File: src/rtl/crc_feed_pkg.sv
// Shared types for the CRC32 byte feeder:
// bus size codes, FIFO entry layout and serializer states.
package crc_feed_pkg;

   localparam logic [1:0] WR_B    = 2'b00;
   localparam logic [1:0] WR_H    = 2'b01;
   localparam logic [1:0] WR_W    = 2'b10;
   localparam logic [1:0] WR_NONE = 2'b11;

   // FIFO entry: {nbytes[2:0], data[31:0]}
   localparam int ENT_W = 35;

   typedef enum logic {
      IDLE,
      SHIFT
   } state_t;

   function automatic logic [2:0] nbytes_of(
      input logic [1:0] sz
   );
      logic [2:0] n;
      n = 3'd0;
      unique case (sz)
         WR_B:    n = 3'd1;
         WR_H:    n = 3'd2;
         WR_W:    n = 3'd4;
         default: n = 3'd0;
      endcase
      return n;
   endfunction

   // Byte presented next: low byte, or the top valid byte
   function automatic logic [7:0] sel_byte(
      input logic [31:0] d,
      input logic [2:0]  n,
      input logic        msb
   );
      logic [7:0] b;
      b = d[7:0];
      if (msb) begin
         unique case (n)
            3'd2:    b = d[15:8];
            3'd4:    b = d[31:24];
            default: b = d[7:0];
         endcase
      end
      return b;
   endfunction

endpackage

File: src/rtl/crc_feed_fifo.sv
// Word FIFO between CPU writes and the byte serializer.
// Combinational head read, flush clears pointers and level.
module crc_feed_fifo
   import crc_feed_pkg::*;
#(
   parameter int DEPTH = 4,
   parameter int LVL_W = 3
) (
   input  logic             clk,
   input  logic             rst_n,
   input  logic             flush,
   input  logic             push,
   input  logic             pop,
   input  logic [ENT_W-1:0] din,
   output logic [ENT_W-1:0] dout,
   output logic             full,
   output logic             empty,
   output logic [LVL_W-1:0] level
);

   localparam int PTR_W = $clog2(DEPTH);

   logic [ENT_W-1:0] mem [DEPTH];
   logic [PTR_W-1:0] wr_ptr;
   logic [PTR_W-1:0] rd_ptr;
   logic             do_push;
   logic             do_pop;

   assign full    = (level == LVL_W'(DEPTH));
   assign empty   = (level == '0);
   assign do_push = push & ~full & ~flush;
   assign do_pop  = pop & ~empty & ~flush;
   assign dout    = mem[rd_ptr];

   always_ff @(posedge clk) begin
      if (do_push) begin
         mem[wr_ptr] <= din;
      end
   end

   always_ff @(posedge clk) begin
      if (!rst_n || flush) begin
         wr_ptr <= '0;
         rd_ptr <= '0;
         level  <= '0;
      end else begin
         if (do_push) begin
            wr_ptr <= wr_ptr + PTR_W'(1);
         end
         if (do_pop) begin
            rd_ptr <= rd_ptr + PTR_W'(1);
         end
         unique case ({do_push, do_pop})
            2'b10:   level <= level + LVL_W'(1);
            2'b01:   level <= level - LVL_W'(1);
            default: level <= level;
         endcase
      end
   end

endmodule

File: src/rtl/crc_byte_feeder.sv
// CRC32 upstream stage: buffers 8/16/32-bit writes and
// serializes them into a valid/ready byte stream.
module crc_byte_feeder
   import crc_feed_pkg::*;
#(
   parameter int DEPTH = 4,
   parameter int LVL_W = 3
) (
   input  logic             clk,
   input  logic             rst_n,
   input  logic [1:0]       wr_size,
   input  logic [31:0]      wr_data,
   input  logic             msb_first,
   input  logic             flush,
   input  logic             clr_ovf,
   input  logic             byte_ready,
   output logic             byte_valid,
   output logic [7:0]       byte_data,
   output logic             byte_last,
   output logic             wr_ready,
   output logic [LVL_W-1:0] level,
   output logic             busy,
   output logic             overflow
);

   logic             push_req;
   logic             full;
   logic             empty;
   logic             take;
   logic             load;
   logic             xfer;
   logic [ENT_W-1:0] head;
   logic [31:0]      hd_data;
   logic [2:0]       hd_nb;

   state_t      state;
   logic [31:0] sh;
   logic [31:0] sh_nx;
   logic [2:0]  cnt;
   logic [2:0]  nb;
   logic        msb;

   assign push_req = (wr_size != WR_NONE);
   assign xfer     = byte_valid & byte_ready;
   assign take     = (state == IDLE) |
                     (xfer & (cnt == 3'd1));
   assign load     = take & ~empty & ~flush;
   assign hd_data  = head[31:0];
   assign hd_nb    = head[34:32];
   assign sh_nx    = msb ? (sh << 8) : (sh >> 8);
   assign wr_ready = ~full;
   assign busy     = byte_valid | (level != '0);

   crc_feed_fifo #(
      .DEPTH (DEPTH),
      .LVL_W (LVL_W)
   ) u_fifo (
      .clk   (clk),
      .rst_n (rst_n),
      .flush (flush),
      .push  (push_req),
      .pop   (load),
      .din   ({nbytes_of(wr_size), wr_data}),
      .dout  (head),
      .full  (full),
      .empty (empty),
      .level (level)
   );

   always_ff @(posedge clk) begin
      if (!rst_n || flush) begin
         state      <= IDLE;
         sh         <= '0;
         cnt        <= '0;
         nb         <= '0;
         msb        <= 1'b0;
         byte_valid <= 1'b0;
         byte_data  <= '0;
         byte_last  <= 1'b0;
      end else if (load) begin
         // back-to-back reload keeps the stream bubble-free
         state      <= SHIFT;
         sh         <= hd_data;
         cnt        <= hd_nb;
         nb         <= hd_nb;
         msb        <= msb_first;
         byte_valid <= 1'b1;
         byte_data  <= sel_byte(hd_data, hd_nb, msb_first);
         byte_last  <= (hd_nb == 3'd1);
      end else if (state == SHIFT && xfer) begin
         if (cnt == 3'd1) begin
            state      <= IDLE;
            cnt        <= '0;
            byte_valid <= 1'b0;
            byte_last  <= 1'b0;
         end else begin
            sh         <= sh_nx;
            cnt        <= cnt - 3'd1;
            byte_data  <= sel_byte(sh_nx, nb, msb);
            byte_last  <= (cnt == 3'd2);
         end
      end
   end

   always_ff @(posedge clk) begin
      if (!rst_n) begin
         overflow <= 1'b0;
      end else if (push_req & full & ~flush) begin
         overflow <= 1'b1;
      end else if (clr_ovf) begin
         overflow <= 1'b0;
      end
   end

endmodule
File: config.mk
export PLATFORM = asap7
export DESIGN_NAME = crc_byte_feeder
export DESIGN_NICKNAME = d
export VERILOG_FILES = /design/src/rtl/crc_feed_pkg.sv /design/src/rtl/crc_feed_fifo.sv /design/src/rtl/crc_byte_feeder.sv
export SDC_FILE = /design/constraint.sdc
export NUM_CORES = 1
export LEC_CHECK = 0
export ABC_AREA = 1
export BUFFER_PORTS_ARGS = -buffer_cell BUFx2_ASAP7_75t_R
export CORE_ASPECT_RATIO = 2
export CORE_MARGIN = 0.5
export CORE_UTILIZATION = 66
export CORNER = TC
export CTS_CLUSTER_DIAMETER = 30
export DETAILED_ROUTE_END_ITERATION = 7
export PLACE_DENSITY = 0.95
export SKIP_CTS_REPAIR_TIMING = 1
export SLEW_MARGIN = 20
export SYNTH_ARGS = -nofsm -noshare
export SYNTH_HDL_FRONTEND = slang
export SYNTH_SLANG_ARGS = --single-unit
export TNS_END_PERCENT = 30
File: constraint.sdc
# times in ps, capacitances in fF
create_clock -name clk -period 895 [get_ports clk]
set_clock_uncertainty 5 [all_clocks]
set_input_delay 134.25 -clock clk [delete_from_list [all_inputs] [get_ports clk]]
set_output_delay 134.25 -clock clk [all_outputs]
set_load 1 [all_outputs]
### Word-level counts from Yosys, hierarchy flattened

Memories as Yosys holds them, arrays and structs flattened. A register that Yosys moved wholly into a read port is not among the register bits.
Index checks and enable logic that the tools add are counted.

* add/sub/neg operators: 5
* reductions and logical operators: 12
* muxes and demuxes: 28
* bitwise logic cells: 16
* eq/ne operators: 14

Operators with widths (count)
* two-way mux 32 bit: 4
* two-way mux 8 bit: 5
* one-hot mux 8 bit (2 select lines): 2
* bitwise AND 1 bit: 10
* two-way mux 1 bit: 10
* equality test 3 x 2 -> 1 bit (second input constant): 3
* equality test 3 bit (second input constant): 3
* two-way mux 3 bit: 3
* one-hot mux 3 bit (3 select lines): 1
* nonzero test 2 bit: 4
* equality test 3 x 1 -> 1 bit (second input constant): 2
* one-hot mux 3 bit (2 select lines): 1
* subtractor 3 x 1 -> 3 bit (second input constant): 2
* adder 2 x 1 -> 2 bit (second input constant): 2
* equality test 2 x 1 -> 1 bit (second input constant): 2
* equality test 2 bit (second input constant): 2
* two-way mux 2 bit: 2
* inverter 1 bit: 4
* AND reduction 2 bit: 2
* adder 3 x 1 -> 3 bit (second input constant): 1
* zero test 3 bit: 1
* nonzero test 3 bit: 1
* zero test 2 bit: 1
* != test 2 x 1 -> 1 bit (second input constant): 1
* 5 further kinds: 6

* memories kept: 1
* input bits: 40
* memory bits (writable): 140
* flip-flop bits (word level): 57
* output and inout bits: 16

Memory list
* u_fifo.mem: words 4, bits a word 35, rd ports 1, clocked after memory_dff 1, wr ports 1, line crc_feed_fifo.sv:23 `logic [ENT_W-1:0] mem [DEPTH];`

### Logic depth before layout (Yosys ltp)

Gate-level depths: netlist of the first run.

* depth in word-level cells: 9
* gate-level depth with buffers: 12

### Modules after synthesis

From an unflattened synthesis of the first run, not the netlist that was laid out.

* cell total of the unflattened synthesis: 1179
* area, all modules: 151.530 um^2

By module, submodules not included
* crc_feed_fifo: seq. area each 43.448 um^2, instances 1, cells each 717, area each 98.590 um^2
* crc_byte_feeder: seq. area each 14.580 um^2, instances 1, cells each 462, area each 52.940 um^2

### Worst setup path after synthesis of the first run

No wires, ideal clock.

* path type: input port to flip-flop
* start: in wr_size[0]
* end: mem u_fifo.mem[0][32]
* stages on the path: 10
* path slack: 530.2 ps
* setup time: 21.3 ps
* arrival time: 338.4 ps
* path through: BUFx4f -> INVx4 -> OA21x2 -> AND2x4 -> AND3x1 -> BUFx2 -> BUFx6f -> INVx1 -> OR3x1 -> OAI21x1

* cells in the longest elaborated chain, start to end: 5
* elaborated cells on any way between the ends: 9
* classes of those cells: eq/ne (3); mux (3); bitwise (2); reduce/logical (1)

Ends and longest elaborated chain
* start: declaration: line crc_byte_feeder.sv:11 `input logic [1:0] wr_size,`
* != test 2 bit: line crc_byte_feeder.sv:43 `assign push_req = (wr_size != WR_NONE);`
* bitwise AND 1 bit (2 in series): line crc_feed_fifo.sv:31 `assign do_push = push & ~full & ~flush;`
* two-way mux 1 bit: line crc_feed_fifo.sv:36 `if (do_push) begin`
* two-way mux 1 bit (not written as such): line crc_feed_fifo.sv:37 `mem[wr_ptr] <= din;`
* end: declaration: line crc_feed_fifo.sv:23

Several ways; a longest one is shown, not always the timed one.

### Final worst setup path of the first run

* start: reg cnt[0]
* end: reg byte_data[0]

* cells in the longest elaborated chain, start to end: 7
* elaborated cells on any way between the ends: 9
* classes of those cells: eq/ne (2); mux (1); bitwise (4); reduce/logical (2)

Ends and longest elaborated chain
* start: declaration: line crc_byte_feeder.sv:39 `logic [2:0] cnt;`
* start signal: assignment: line crc_byte_feeder.sv:84 `cnt <= hd_nb;`
* start signal: assignment: line crc_byte_feeder.sv:98 `cnt <= cnt - 3'd1;`
* equality test 3 x 1 -> 1 bit *: line crc_byte_feeder.sv:46, crc_byte_feeder.sv:91
* bitwise AND 1 bit: line crc_byte_feeder.sv:46 `(xfer & (cnt == 3'd1));`
* OR 1 bit: line crc_byte_feeder.sv:45 `assign take = (state == IDLE) |`
* bitwise AND 1 bit (2 in series): line crc_byte_feeder.sv:47 `assign load = take & ~empty & ~flush;`
* != test 2 x 1 -> 1 bit (no source line) / nonzero test 2 bit (equally long branches)
* AND reduction 2 bit (no source line)
* end signal: assignment: line crc_byte_feeder.sv:88 `byte_data <= sel_byte(hd_data, hd_nb, msb_first);`
* end signal: assignment: line crc_byte_feeder.sv:99 `byte_data <= sel_byte(sh_nx, nb, msb);`
* end: declaration: line crc_byte_feeder.sv:18 `output logic [7:0] byte_data,`

Every way passes the cells marked *; elsewhere a longest branch is shown, timed or not.
A chain may end at the register's enable or synchronous reset.

==> flow_summary.yaml, run 1 <==
outcome:
  status: "finished clean"
worst_setup_path:
  path_cells: "INVx2 -> NAND2x2 -> NOR2x2 -> NAND2x2 -> AOI21x1 -> BUFx3 -> NOR2x2 -> INVx4 -> OAI21x1 -> AOI21x1 -> AOI21x1"
  path_class: "reg2reg"
  path_buf_inv: 3
  required_ps: 970
  cp_top_family: "buffers and inverters"
  crit_path_max_fanout: 46
  r2r_cells: 11
  cp_num_cells: 11
  crit_end: "byte_data[0]"
  crit_top_cell: "AOI21x1"
  endpoint_kind: "flop"
  reg2reg_slack_ps: 391
  max_stage_delay_ps: 82
  critPathSlowestCell: "NOR2x2"
  r2r_start: "cnt[0]"
  arrival_ps: 578
  critPathLaunchType: "flop"
  cp-startpoint: "cnt[0]"
  r2r_end: "byte_data[0]"
place:
  preCtsSetupSlack_ps: 353.2
  dp_hpwl_um: 1846
  io_buffer_count: 55
  gp_congestion: 0.5549
die:
  rows: 77
  die-area_um2: 251.5
  coreArea_um2: 216.7
  ios: 56
  initial_core_util: 0.6674
  die-height_um: 21.93
  die_w_um: 11.47
timing:
  tightestPinTransition_ps: 277.4
  rsz0062_at_grt: "false"
  setup_ws_ps: 391.3
  setup_violations: 0
  timing.hold.ws_ps: 48.20
  max_freq_mhz: 1985
  finalSetupTns_ps: 0
  slew-limit-headroom: 0.1332
  finalCriticalPeriod_ps: 503.7
  fin_crit_sh: 0.5628
  hold_viol: 0
  final_max_slew_viol_count: 0
grt:
  overflow: 0
  grt_pass1_wl_um: 4350
  grt_use_total: 0.1336
  grt_start_max_net_pins: 77
  grt_pass1_vias: 9066
power:
  combPwrFrac: 0.176
  p_sw_uw: 181.9
  p_per_area_nw_per_um2: 4476
  seqPwrFrac: 0.496
  vdd_drop_max_mv: 2.330
  power_switching_share: 0.2633
  p_int_uw: 508.9
  leakage_nw: 142.0
  p_clk_frac: 0.329
route:
  drc: 0
  wl_um: 2708
  wl_per_cell_um: 2.067
  first_iter_violations: 239
  vias: 9614
  dr.pass1.iters: 4
  vias_per_cell: 7.339
  detail-route-antenna-nets: 0
synthesis:
  ys_types: 35
  post-synth-top-area-cell: "DFFHQNx1"
  synth.top_cell.area_share: 0.4013
  ys_seq_area_frac: 0.4013
  synthCells: 1132
  synth.area.top_cells: "DFFHQNx1 40%, AO21x1 14%, NOR2x1 8.5%, AOI21x1 5.5%, OA21x2 3.7%"
  synth_area_um2: 144.6
  avgSynthCellArea_um2: 0.1277
  syn_nets: 1172
  synth_warnings: 1
  ys_seq_elements: 199
clocking:
  cts_tree: "built"
  clk_pin_slew_worst_paths_ps: 18
  cts_root_buf: "BUFx4"
  clk_path_buf_depth: 2
  cts_buffers: 17
  cts.sinks: 199
  htree_levels: 4
  insertion_delay_ps: 89
cells_and_area:
  area_delta_synth_final_pct: 6.745
  mostFrequentLayoutCells: "229 x AO21x1, 198 x DFFHQNx1, 141 x NOR2x1, 69 x INVx1, 68 x AOI21x1"
  final_common_cell: "AO21x1"
  drive_above_1_share: 0.2180
  nets: 1183
  diodes: 0
run:
  max_cap_viol_count: 0
hold_path:
  hp-class: "reg2reg"
state kept, by name, indices dropped and copies added, names as in the netlist, named ones only:
register	flops
u_fifo.rd_ptr	2
u_fifo.wr_ptr	2
overflow	1
u_fifo.mem	140
state	1
cnt	3
byte_last	1
u_fifo.level	3
nb	3
msb	1
byte_data	8
sh	32
how the worst min path moves through the flow:
stage	startpoint	end	slack, ps	cells after the start
CTS	u_fifo.mem[2][34]	u_fifo.mem[2][34]	48	1
floorplan	u_fifo.mem[0][33]	u_fifo.mem[0][33]	47	1
finish	u_fifo.mem[2][34]	u_fifo.mem[2][34]	48	1
global placement	u_fifo.mem[2][32]	u_fifo.mem[2][32]	48	1
global route	u_fifo.mem[2][34]	u_fifo.mem[2][34]	50	1
detailed placement	u_fifo.mem[2][34]	u_fifo.mem[2][34]	48	1
area by class of cell:
type                    instances  area (um2)
clock buffers                  27       5.526
clock inverters                 5      0.6707
fillers                       989       62.31
inverters                      81       3.937
multi-input cells             774       75.32
flip-flops and latches        199       58.04
well taps                     154       4.491
repair buffers                 70       6.371
metal layers:
layer | routed length (um) | global-route usage | vias up
M1 | - | - | 3810
M2 | 854 | 0.2633 | 5218
M3 | 1587 | 0.3175 | 518
M4 | 199 | 0.02547 | 68
M5 | 66 | 0.03341 | 0
M6 | 0 | 0 | 0
M7 | 0 | 0 | -
power by group through the flow:
stage               combinational, mW  sequential, mW  clock, mW
floorplan                       0.107           0.349          0
global placement                0.117           0.351          0
detailed placement              0.119           0.351          0
CTS                             0.120           0.343      0.227
global route                    0.126           0.344      0.234
finish                          0.121           0.342      0.227
synthesized netlist by cell type:
cell type	instances
AO21x2	1
INVx8	1
NOR2x1	141
AND3x1	27
BUFx2	44
OA211x2	2
AOI21x1	68
INVx4	4
INVx1	69
AND2x2	56
INVx3	1
AND2x4	1
BUFx12f	2
OA22x2	4
BUFx3	17
BUFx6f	12
OR4x1	1
INVx2	6
AO21x1	229
OR3x1	44
DFFHQNx1	199
NAND3x2	2
AOI211x1	1
NAND2x2	4
NAND3x1	8
AO32x1	4
BUFx4f	3
OA21x2	52
NAND2x1	50
XOR2x2	4
OAI21x1	45
AO22x1	4
OR2x2	4
OAI22x1	15
NOR2x2	7
kinds of logic after synthesis:
kind of cell | after synthesis | share of synthesized area
AO/OA/AOI/OAI | 425 | 0.2959
XOR/XNOR | 4 | 0.004436
buffers and inverters | 159 | 0.07784
flip-flops | 199 | 0.4013
AND/OR/NAND/NOR | 345 | 0.2205
stage by stage:
| stage | std cells | area [um2] | util | total power, mW |
|---|---|---|---|---|
| 2_1_floorplan | 1132 | 144.6 | - | 0.4557 |
| 3_3_place_gp | 1272 | 146.6 | 0.6765 | 0.4677 |
| 3_5_place_dp | 1274 | 146.9 | 0.6779 | 0.4700 |
| 4_1_cts | 1306 | 153.1 | 0.7065 | 0.6894 |
| 5_1_grt | 1310 | 154.4 | 0.7124 | 0.7044 |
| 6_report | 1310 | 154.4 | 0.7124 | 0.6909 |
Power figures use the tool's default switching activity.
==> run 2: changes to the inputs <==
--- a/config.mk
+++ b/config.mk
@@ -9,11 +9,11 @@
 export BUFFER_PORTS_ARGS = -buffer_cell BUFx2_ASAP7_75t_R
 export CORE_ASPECT_RATIO = 2
 export CORE_MARGIN = 0.5
-export CORE_UTILIZATION = 66
+export CORE_UTILIZATION = 56
 export CORNER = TC
 export CTS_CLUSTER_DIAMETER = 30
 export DETAILED_ROUTE_END_ITERATION = 7
-export PLACE_DENSITY = 0.95
+export PLACE_DENSITY = 0.87
 export SKIP_CTS_REPAIR_TIMING = 1
 export SLEW_MARGIN = 20
 export SYNTH_ARGS = -nofsm -noshare
==> constraint.sdc (replaced) <==
# times in ps, capacitances in fF
create_clock -name clk -period 430 [get_ports clk]
set_clock_uncertainty 5 [all_clocks]
set_input_delay 64.5 -clock clk [delete_from_list [all_inputs] [get_ports clk]]
set_output_delay 64.5 -clock clk [all_outputs]
set_load 1 [all_outputs]
==> flow_summary.yaml, run 2 (synthesized netlist as in run 1, its figures left out) <==
clocking:
  cts.sinks: 199
  clk_path_buf_depth: 2
  cts_tree: "built"
  htree_levels: 4
  cts_buffers: 17
  clk_pin_slew_worst_paths_ps: 16
  cts_root_buf: "BUFx8"
  insertion_delay_ps: 80
die:
  rows: 84
  ios: 56
  coreArea_um2: 256.0
  die-area_um2: 293.3
  die-height_um: 23.72
  initial_core_util: 0.5649
  die_w_um: 12.36
route:
  first_iter_violations: 157
  wl_per_cell_um: 2.189
  drc: 0
  wl_um: 2920
  detail-route-antenna-nets: 0
  m2Wirelength_um: 918
  dr.pass1.iters: 4
  m3_length_um: 1668
  vias: 9750
  m4_length_um: 248
  vias_per_cell: 7.309
run:
  max_cap_viol_count: 0
timing:
  fin_crit_sh: 0.8426
  rsz0062_at_grt: "false"
  final_max_slew_viol_count: 0
  finalCriticalPeriod_ps: 362.3
  finalSetupTns_ps: 0
  max_freq_mhz: 2760
  tightestPinTransition_ps: 177.2
  setup_violations: 0
  hold_viol: 0
  slew-limit-headroom: 0.4463
worst_setup_path:
  crit_end: "byte_data[0]"
  reg2reg_slack_ps: 68
  crit_path_max_fanout: 28
  endpoint_kind: "flop"
  cp-startpoint: "cnt[0]"
  r2r_cells: 10
  r2r_end: "byte_data[0]"
  r2r_start: "cnt[0]"
  arrival_ps: 429
  required_ps: 496
  critPathLaunchType: "flop"
  path_class: "reg2reg"
cells_and_area:
  largest_register_ffs: 140
  top_register: "u_fifo.mem"
  fin_area_um2: 157.7
  mostFrequentLayoutCells: "229 x AO21x1, 198 x DFFHQNx1, 141 x NOR2x1, 69 x INVx1, 68 x AOI21x1"
  area_delta_synth_final_pct: 9.054
  diodes: 0
  fin_util: 0.6161
  drive_above_1_share: 0.2247
  fin_cells: 1334
  multi_input_area_um2: 75.32
  reg_top3: "u_fifo.mem (140), sh (32), byte_data (8)"
  nets: 1193
  regArea_um2: 58.04
  fillers: 1162
  final_common_cell: "AO21x1"
grt:
  grt_use_total: 0.1252
  overflow: 0
  grt_pass1_vias: 9296
  grt_pass1_wl_um: 4630
  grt_start_max_net_pins: 67
power:
  vdd_drop_max_mv: 7.936
  total_power_mw: 1.550
  p_per_area_nw_per_um2: 9831
  leakage_nw: 143.9
place:
  place_inst: 1301
  io_buffer_count: 55
  dp_hpwl_um: 2015
  placed_area_um2: 148.5
  gp_congestion: 0.5686
outcome:
  status: "finished clean"
hold_path:
  hp-class: "in2reg"
  worstHoldStart: "wr_data[25]"
run 2: where the power goes:
group          internal (mW)  leakage, nW  switching, mW
logic                  0.126         87.7          0.130
registers              0.663         44.4         0.0514
clock network          0.315         11.8          0.265
total                   1.10          144          0.447
run 2: metal layers:
metal,up-vias,share of wire,global-route usage
M5,0,0.029,0.03797
M4,53,0.085,0.01876
M7,-,0,0
M1,3830,-,-
M3,571,0.57,0.2867
M6,0,0,0
M2,5296,0.31,0.2570
run 2: worst max-delay path, cell delays in order, from the launching register on:
cell and delay, ps:
DFFHQNx1 68, INVx2 21, NAND2x2 12, NOR2x2 18, NAND2x2 13, AOI21x1 45
INVx4 48, NAND2x1 53, OAI21x1 25, AOI21x1 22, AOI21x1 14
run 2: cell type report:
class | instances | area share
clock buffer | 18 | 0.03643
clock inverter | 14 | 0.02117
inverter | 81 | 0.02496
multi-input combinational | 774 | 0.4776
sequential | 199 | 0.3681
tap | 168 | 0.03107
timing repair buffer | 80 | 0.04068
run 2: through the flow:
stage / hold slack [ps] / setup WS (ps)
2_1_floorplan: 46.99 / 135.0
3_3_place_gp: 47.92 / 82.44
3_5_place_dp: 48.36 / 80.72
4_1_cts: -0.7297 / 74.45
5_1_grt: 0.5451 / 56.28
6_report: 4.635 / 67.68
run 2: how the worst min path moves through the flow:
| stage | endpoint | slack [ps] | cells past startpoint |
|---|---|---|---|
| after CTS | overflow | -0.7 | 2 |
| after global routing | u_fifo.mem[0][24] | 0.5 | 2 |
| final | u_fifo.mem[1][25] | 5 | 2 |
| after detailed placement | u_fifo.mem[0][32] | 48 | 1 |
| after floorplan | u_fifo.mem[0][33] | 47 | 1 |
| after global placement | u_fifo.mem[0][32] | 48 | 1 |
==> run 3: changes to the inputs <==
--- a/config.mk
+++ b/config.mk
@@ -5,15 +5,15 @@
 export SDC_FILE = /design/constraint.sdc
 export NUM_CORES = 1
 export LEC_CHECK = 0
-export ABC_AREA = 1
+export ABC_AREA = 0
 export BUFFER_PORTS_ARGS = -buffer_cell BUFx2_ASAP7_75t_R
 export CORE_ASPECT_RATIO = 2
 export CORE_MARGIN = 0.5
-export CORE_UTILIZATION = 56
+export CORE_UTILIZATION = 55
 export CORNER = TC
 export CTS_CLUSTER_DIAMETER = 30
 export DETAILED_ROUTE_END_ITERATION = 7
-export PLACE_DENSITY = 0.87
+export PLACE_DENSITY = 0.86
 export SKIP_CTS_REPAIR_TIMING = 1
 export SLEW_MARGIN = 20
 export SYNTH_ARGS = -nofsm -noshare
==> constraint.sdc (replaced) <==
# times in ps, capacitances in fF
create_clock -name clk -period 324 [get_ports clk]
set_clock_uncertainty 5 [all_clocks]
set_input_delay 48.6 -clock clk [delete_from_list [all_inputs] [get_ports clk]]
set_output_delay 48.6 -clock clk [all_outputs]
set_load 1 [all_outputs]
==> flow_summary.yaml, run 3 <==
power:
  p_sw_uw: 518.5
  seqPwrFrac: 0.464
  leakage_nw: 151.0
  combPwrFrac: 0.163
  p_per_area_nw_per_um2: 12970
  vdd_drop_max_mv: 7.105
  power_switching_share: 0.2502
  p_clk_frac: 0.372
  p_int_mw: 1.553
synthesis:
  synthCells: 1101
  ys_types: 36
  avgSynthCellArea_um2: 0.1274
  ys_seq_area_frac: 0.4135
  synthArstFlopShare: 0
  syn_nets: 1141
  synth_top_flop_cell: "DFFHQNx1"
  post-synth-top-area-cell: "DFFHQNx1"
  synth.top_cell.area_share: 0.4135
  synth_warnings: 1
  synth.most_common_cell: "DFFHQNx1"
  synth_common_cells: "199 x DFFHQNx1, 168 x AO21x1, 159 x NOR2x1"
  synth_area_um2: 140.3
  ys_seq_elements: 199
  synth.area.top_cells: "DFFHQNx1 41%, AO21x1 10%, NOR2x1 9.9%, OA211x2 8.1%, NAND2x1 4.7%"
route:
  wl_per_cell_um: 2.103
  drc: 0
  vias: 9891
  vias_per_cell: 7.236
  m2Wirelength_um: 912
  first_iter_violations: 317
  highest_layer: "M5"
  wl_um: 2875
  detail-route-antenna-nets: 0
  m4_length_um: 235
  dr.pass1.iters: 4
  m3_length_um: 1627
cells_and_area:
  mostFrequentLayoutCells: "198 x DFFHQNx1, 168 x AO21x1, 159 x NOR2x1, 98 x INVx1, 97 x OA211x2"
  largest_register_ffs: 140
  area_delta_synth_final_pct: 13.89
  diodes: 0
  multi_input_area_um2: 71.73
  fin_util: 0.6349
  fillers: 1182
  nets: 1229
  reg_top3: "u_fifo.mem (140), sh (32), byte_data (8)"
  regArea_um2: 58.06
  drive_above_1_share: 0.3381
  top_register: "u_fifo.mem"
  final_common_cell: "DFFHQNx1"
clocking:
  clk_pin_slew_worst_paths_ps: 15
  clk_path_buf_depth: 2
  cts_root_buf: "BUFx8"
  htree_levels: 4
  cts_tree: "built"
  insertion_delay_ps: 81
  cts_buffers: 17
  cts.sinks: 199
worst_setup_path:
  critPathSlowestCell: "DFFHQNx3"
  path_cells: "BUFx3 -> AND2x4 -> AO211x2 -> OA211x2 -> BUFx3 -> AO22x1 -> AO221x1 -> OA211x2"
  arrival_ps: 389
  path_class: "reg2reg"
  crit_path_max_fanout: 5
  reg2reg_slack_ps: 1
  r2r_end: "byte_data[0]"
  critPathLaunchType: "flop"
  r2r_cells: 8
  endpoint_kind: "flop"
  required_ps: 390
  crit_end: "byte_data[0]"
  max_stage_delay_ps: 77
timing:
  final_max_slew_viol_count: 0
  finalCriticalPeriod_ps: 322.6
  rsz0062_at_grt: "true"
  hold_viol: 0
  slew-limit-headroom: 0.6642
  tightestPinTransition_ps: 107.4
  setup_violations: 0
  max_freq_mhz: 3100
  fin_crit_sh: 0.9956
  timing.hold.ws_ps: 5.019
grt:
  grt_start_max_net_pins: 39
  grt_pass1_wl_um: 4569
  grt_pass1_vias: 9245
  grt_use_total: 0.1250
  overflow: 0
outcome:
  status: "finished clean"
place:
  gp_congestion: 0.6006
  dp_hpwl_um: 2109
  io_buffer_count: 55
die:
  die-area_um2: 290.0
  initial_core_util: 0.5575
  die_w_um: 12.29
  ios: 56
  rows: 83
  die-height_um: 23.59
  coreArea_um2: 251.7
run:
  max_cap_viol_count: 0
hold_path:
  hp-class: "in2reg"
[run 3: cell count changes in the layout (fill, tap and decap cells not counted), sizes merged, moves of 21 or more]
cell,delta
OA211,+95
BUF,+75
AOI21,-65
AO21,-62
OR3,-28
OA21,-23
NAND2,+22
OR2,+22
OAI21,-21
[run 3: power by group through the flow]
stage	logic, mW	clock network, mW	registers (mW)
detailed placement	0.328	0	0.982
CTS	0.331	0.774	0.962
global route	0.354	0.797	0.966
finish	0.339	0.772	0.962
floorplan	0.277	0	0.972
global placement	0.323	0	0.980
[run 3: area by class of cell]
cell class	instances	area share
Clock buffer	25	0.04470
Clock inverter	6	0.003558
Inverter	101	0.02801
Multi-Input combinational cell	722	0.4489
Sequential cell	199	0.3633
Tap cell	166	0.03029
Timing Repair Buffer	148	0.08129
[run 3: critical path: cells and delay by family (launching register included)]
family	cells	cell delay (ps)
DFF	1	77
and+or+nand+nor	1	20
buffers and inverters	2	55
AOI/OAI and AO/OA	5	157
[run 3: layer usage]
layer,up-vias,GRT usage
M7,-,0
M5,0,0.03540
M2,5318,0.2490
M3,551,0.2875
M1,3931,-
M6,0,0
M4,91,0.02871
[run 3: logic make-up (layout without fill, tap and decap cells)]
kind of cell | Yosys count | in the layout | share of synthesized area
compound gates | 368 | 368 | 0.2833
xor+xnor | 5 | 5 | 0.005715
buf+inv | 180 | 280 | 0.07523
flops | 199 | 199 | 0.4135
simple gates | 349 | 349 | 0.2223
[run 3: worst min-delay path by stage]
stage	startpoint	endpoint	depth (start not counted)
2_1_floorplan	rst_n	overflow	1
3_3_place_gp	overflow	overflow	2
3_5_place_dp	overflow	overflow	2
4_1_cts	rst_n	overflow	2
5_1_grt	clr_ovf	overflow	4
6_report	wr_data[31]	u_fifo.mem[3][31]	3
[run 3: per-stage QoR]
stage	std cells	setup WS (ps)	cell area [um2]	total power, mW	setup TNS [ps]
after floorplan	1101	29.56	140.3	1.250	0
after global placement	1299	5.548	149.4	1.304	0
after detailed placement	1299	5.253	149.4	1.310	0
after CTS	1330	-1.635	157.1	2.067	-1.635
after global routing	1367	-5.720	159.8	2.117	-21.40
final	1367	1.425	159.8	2.072	0
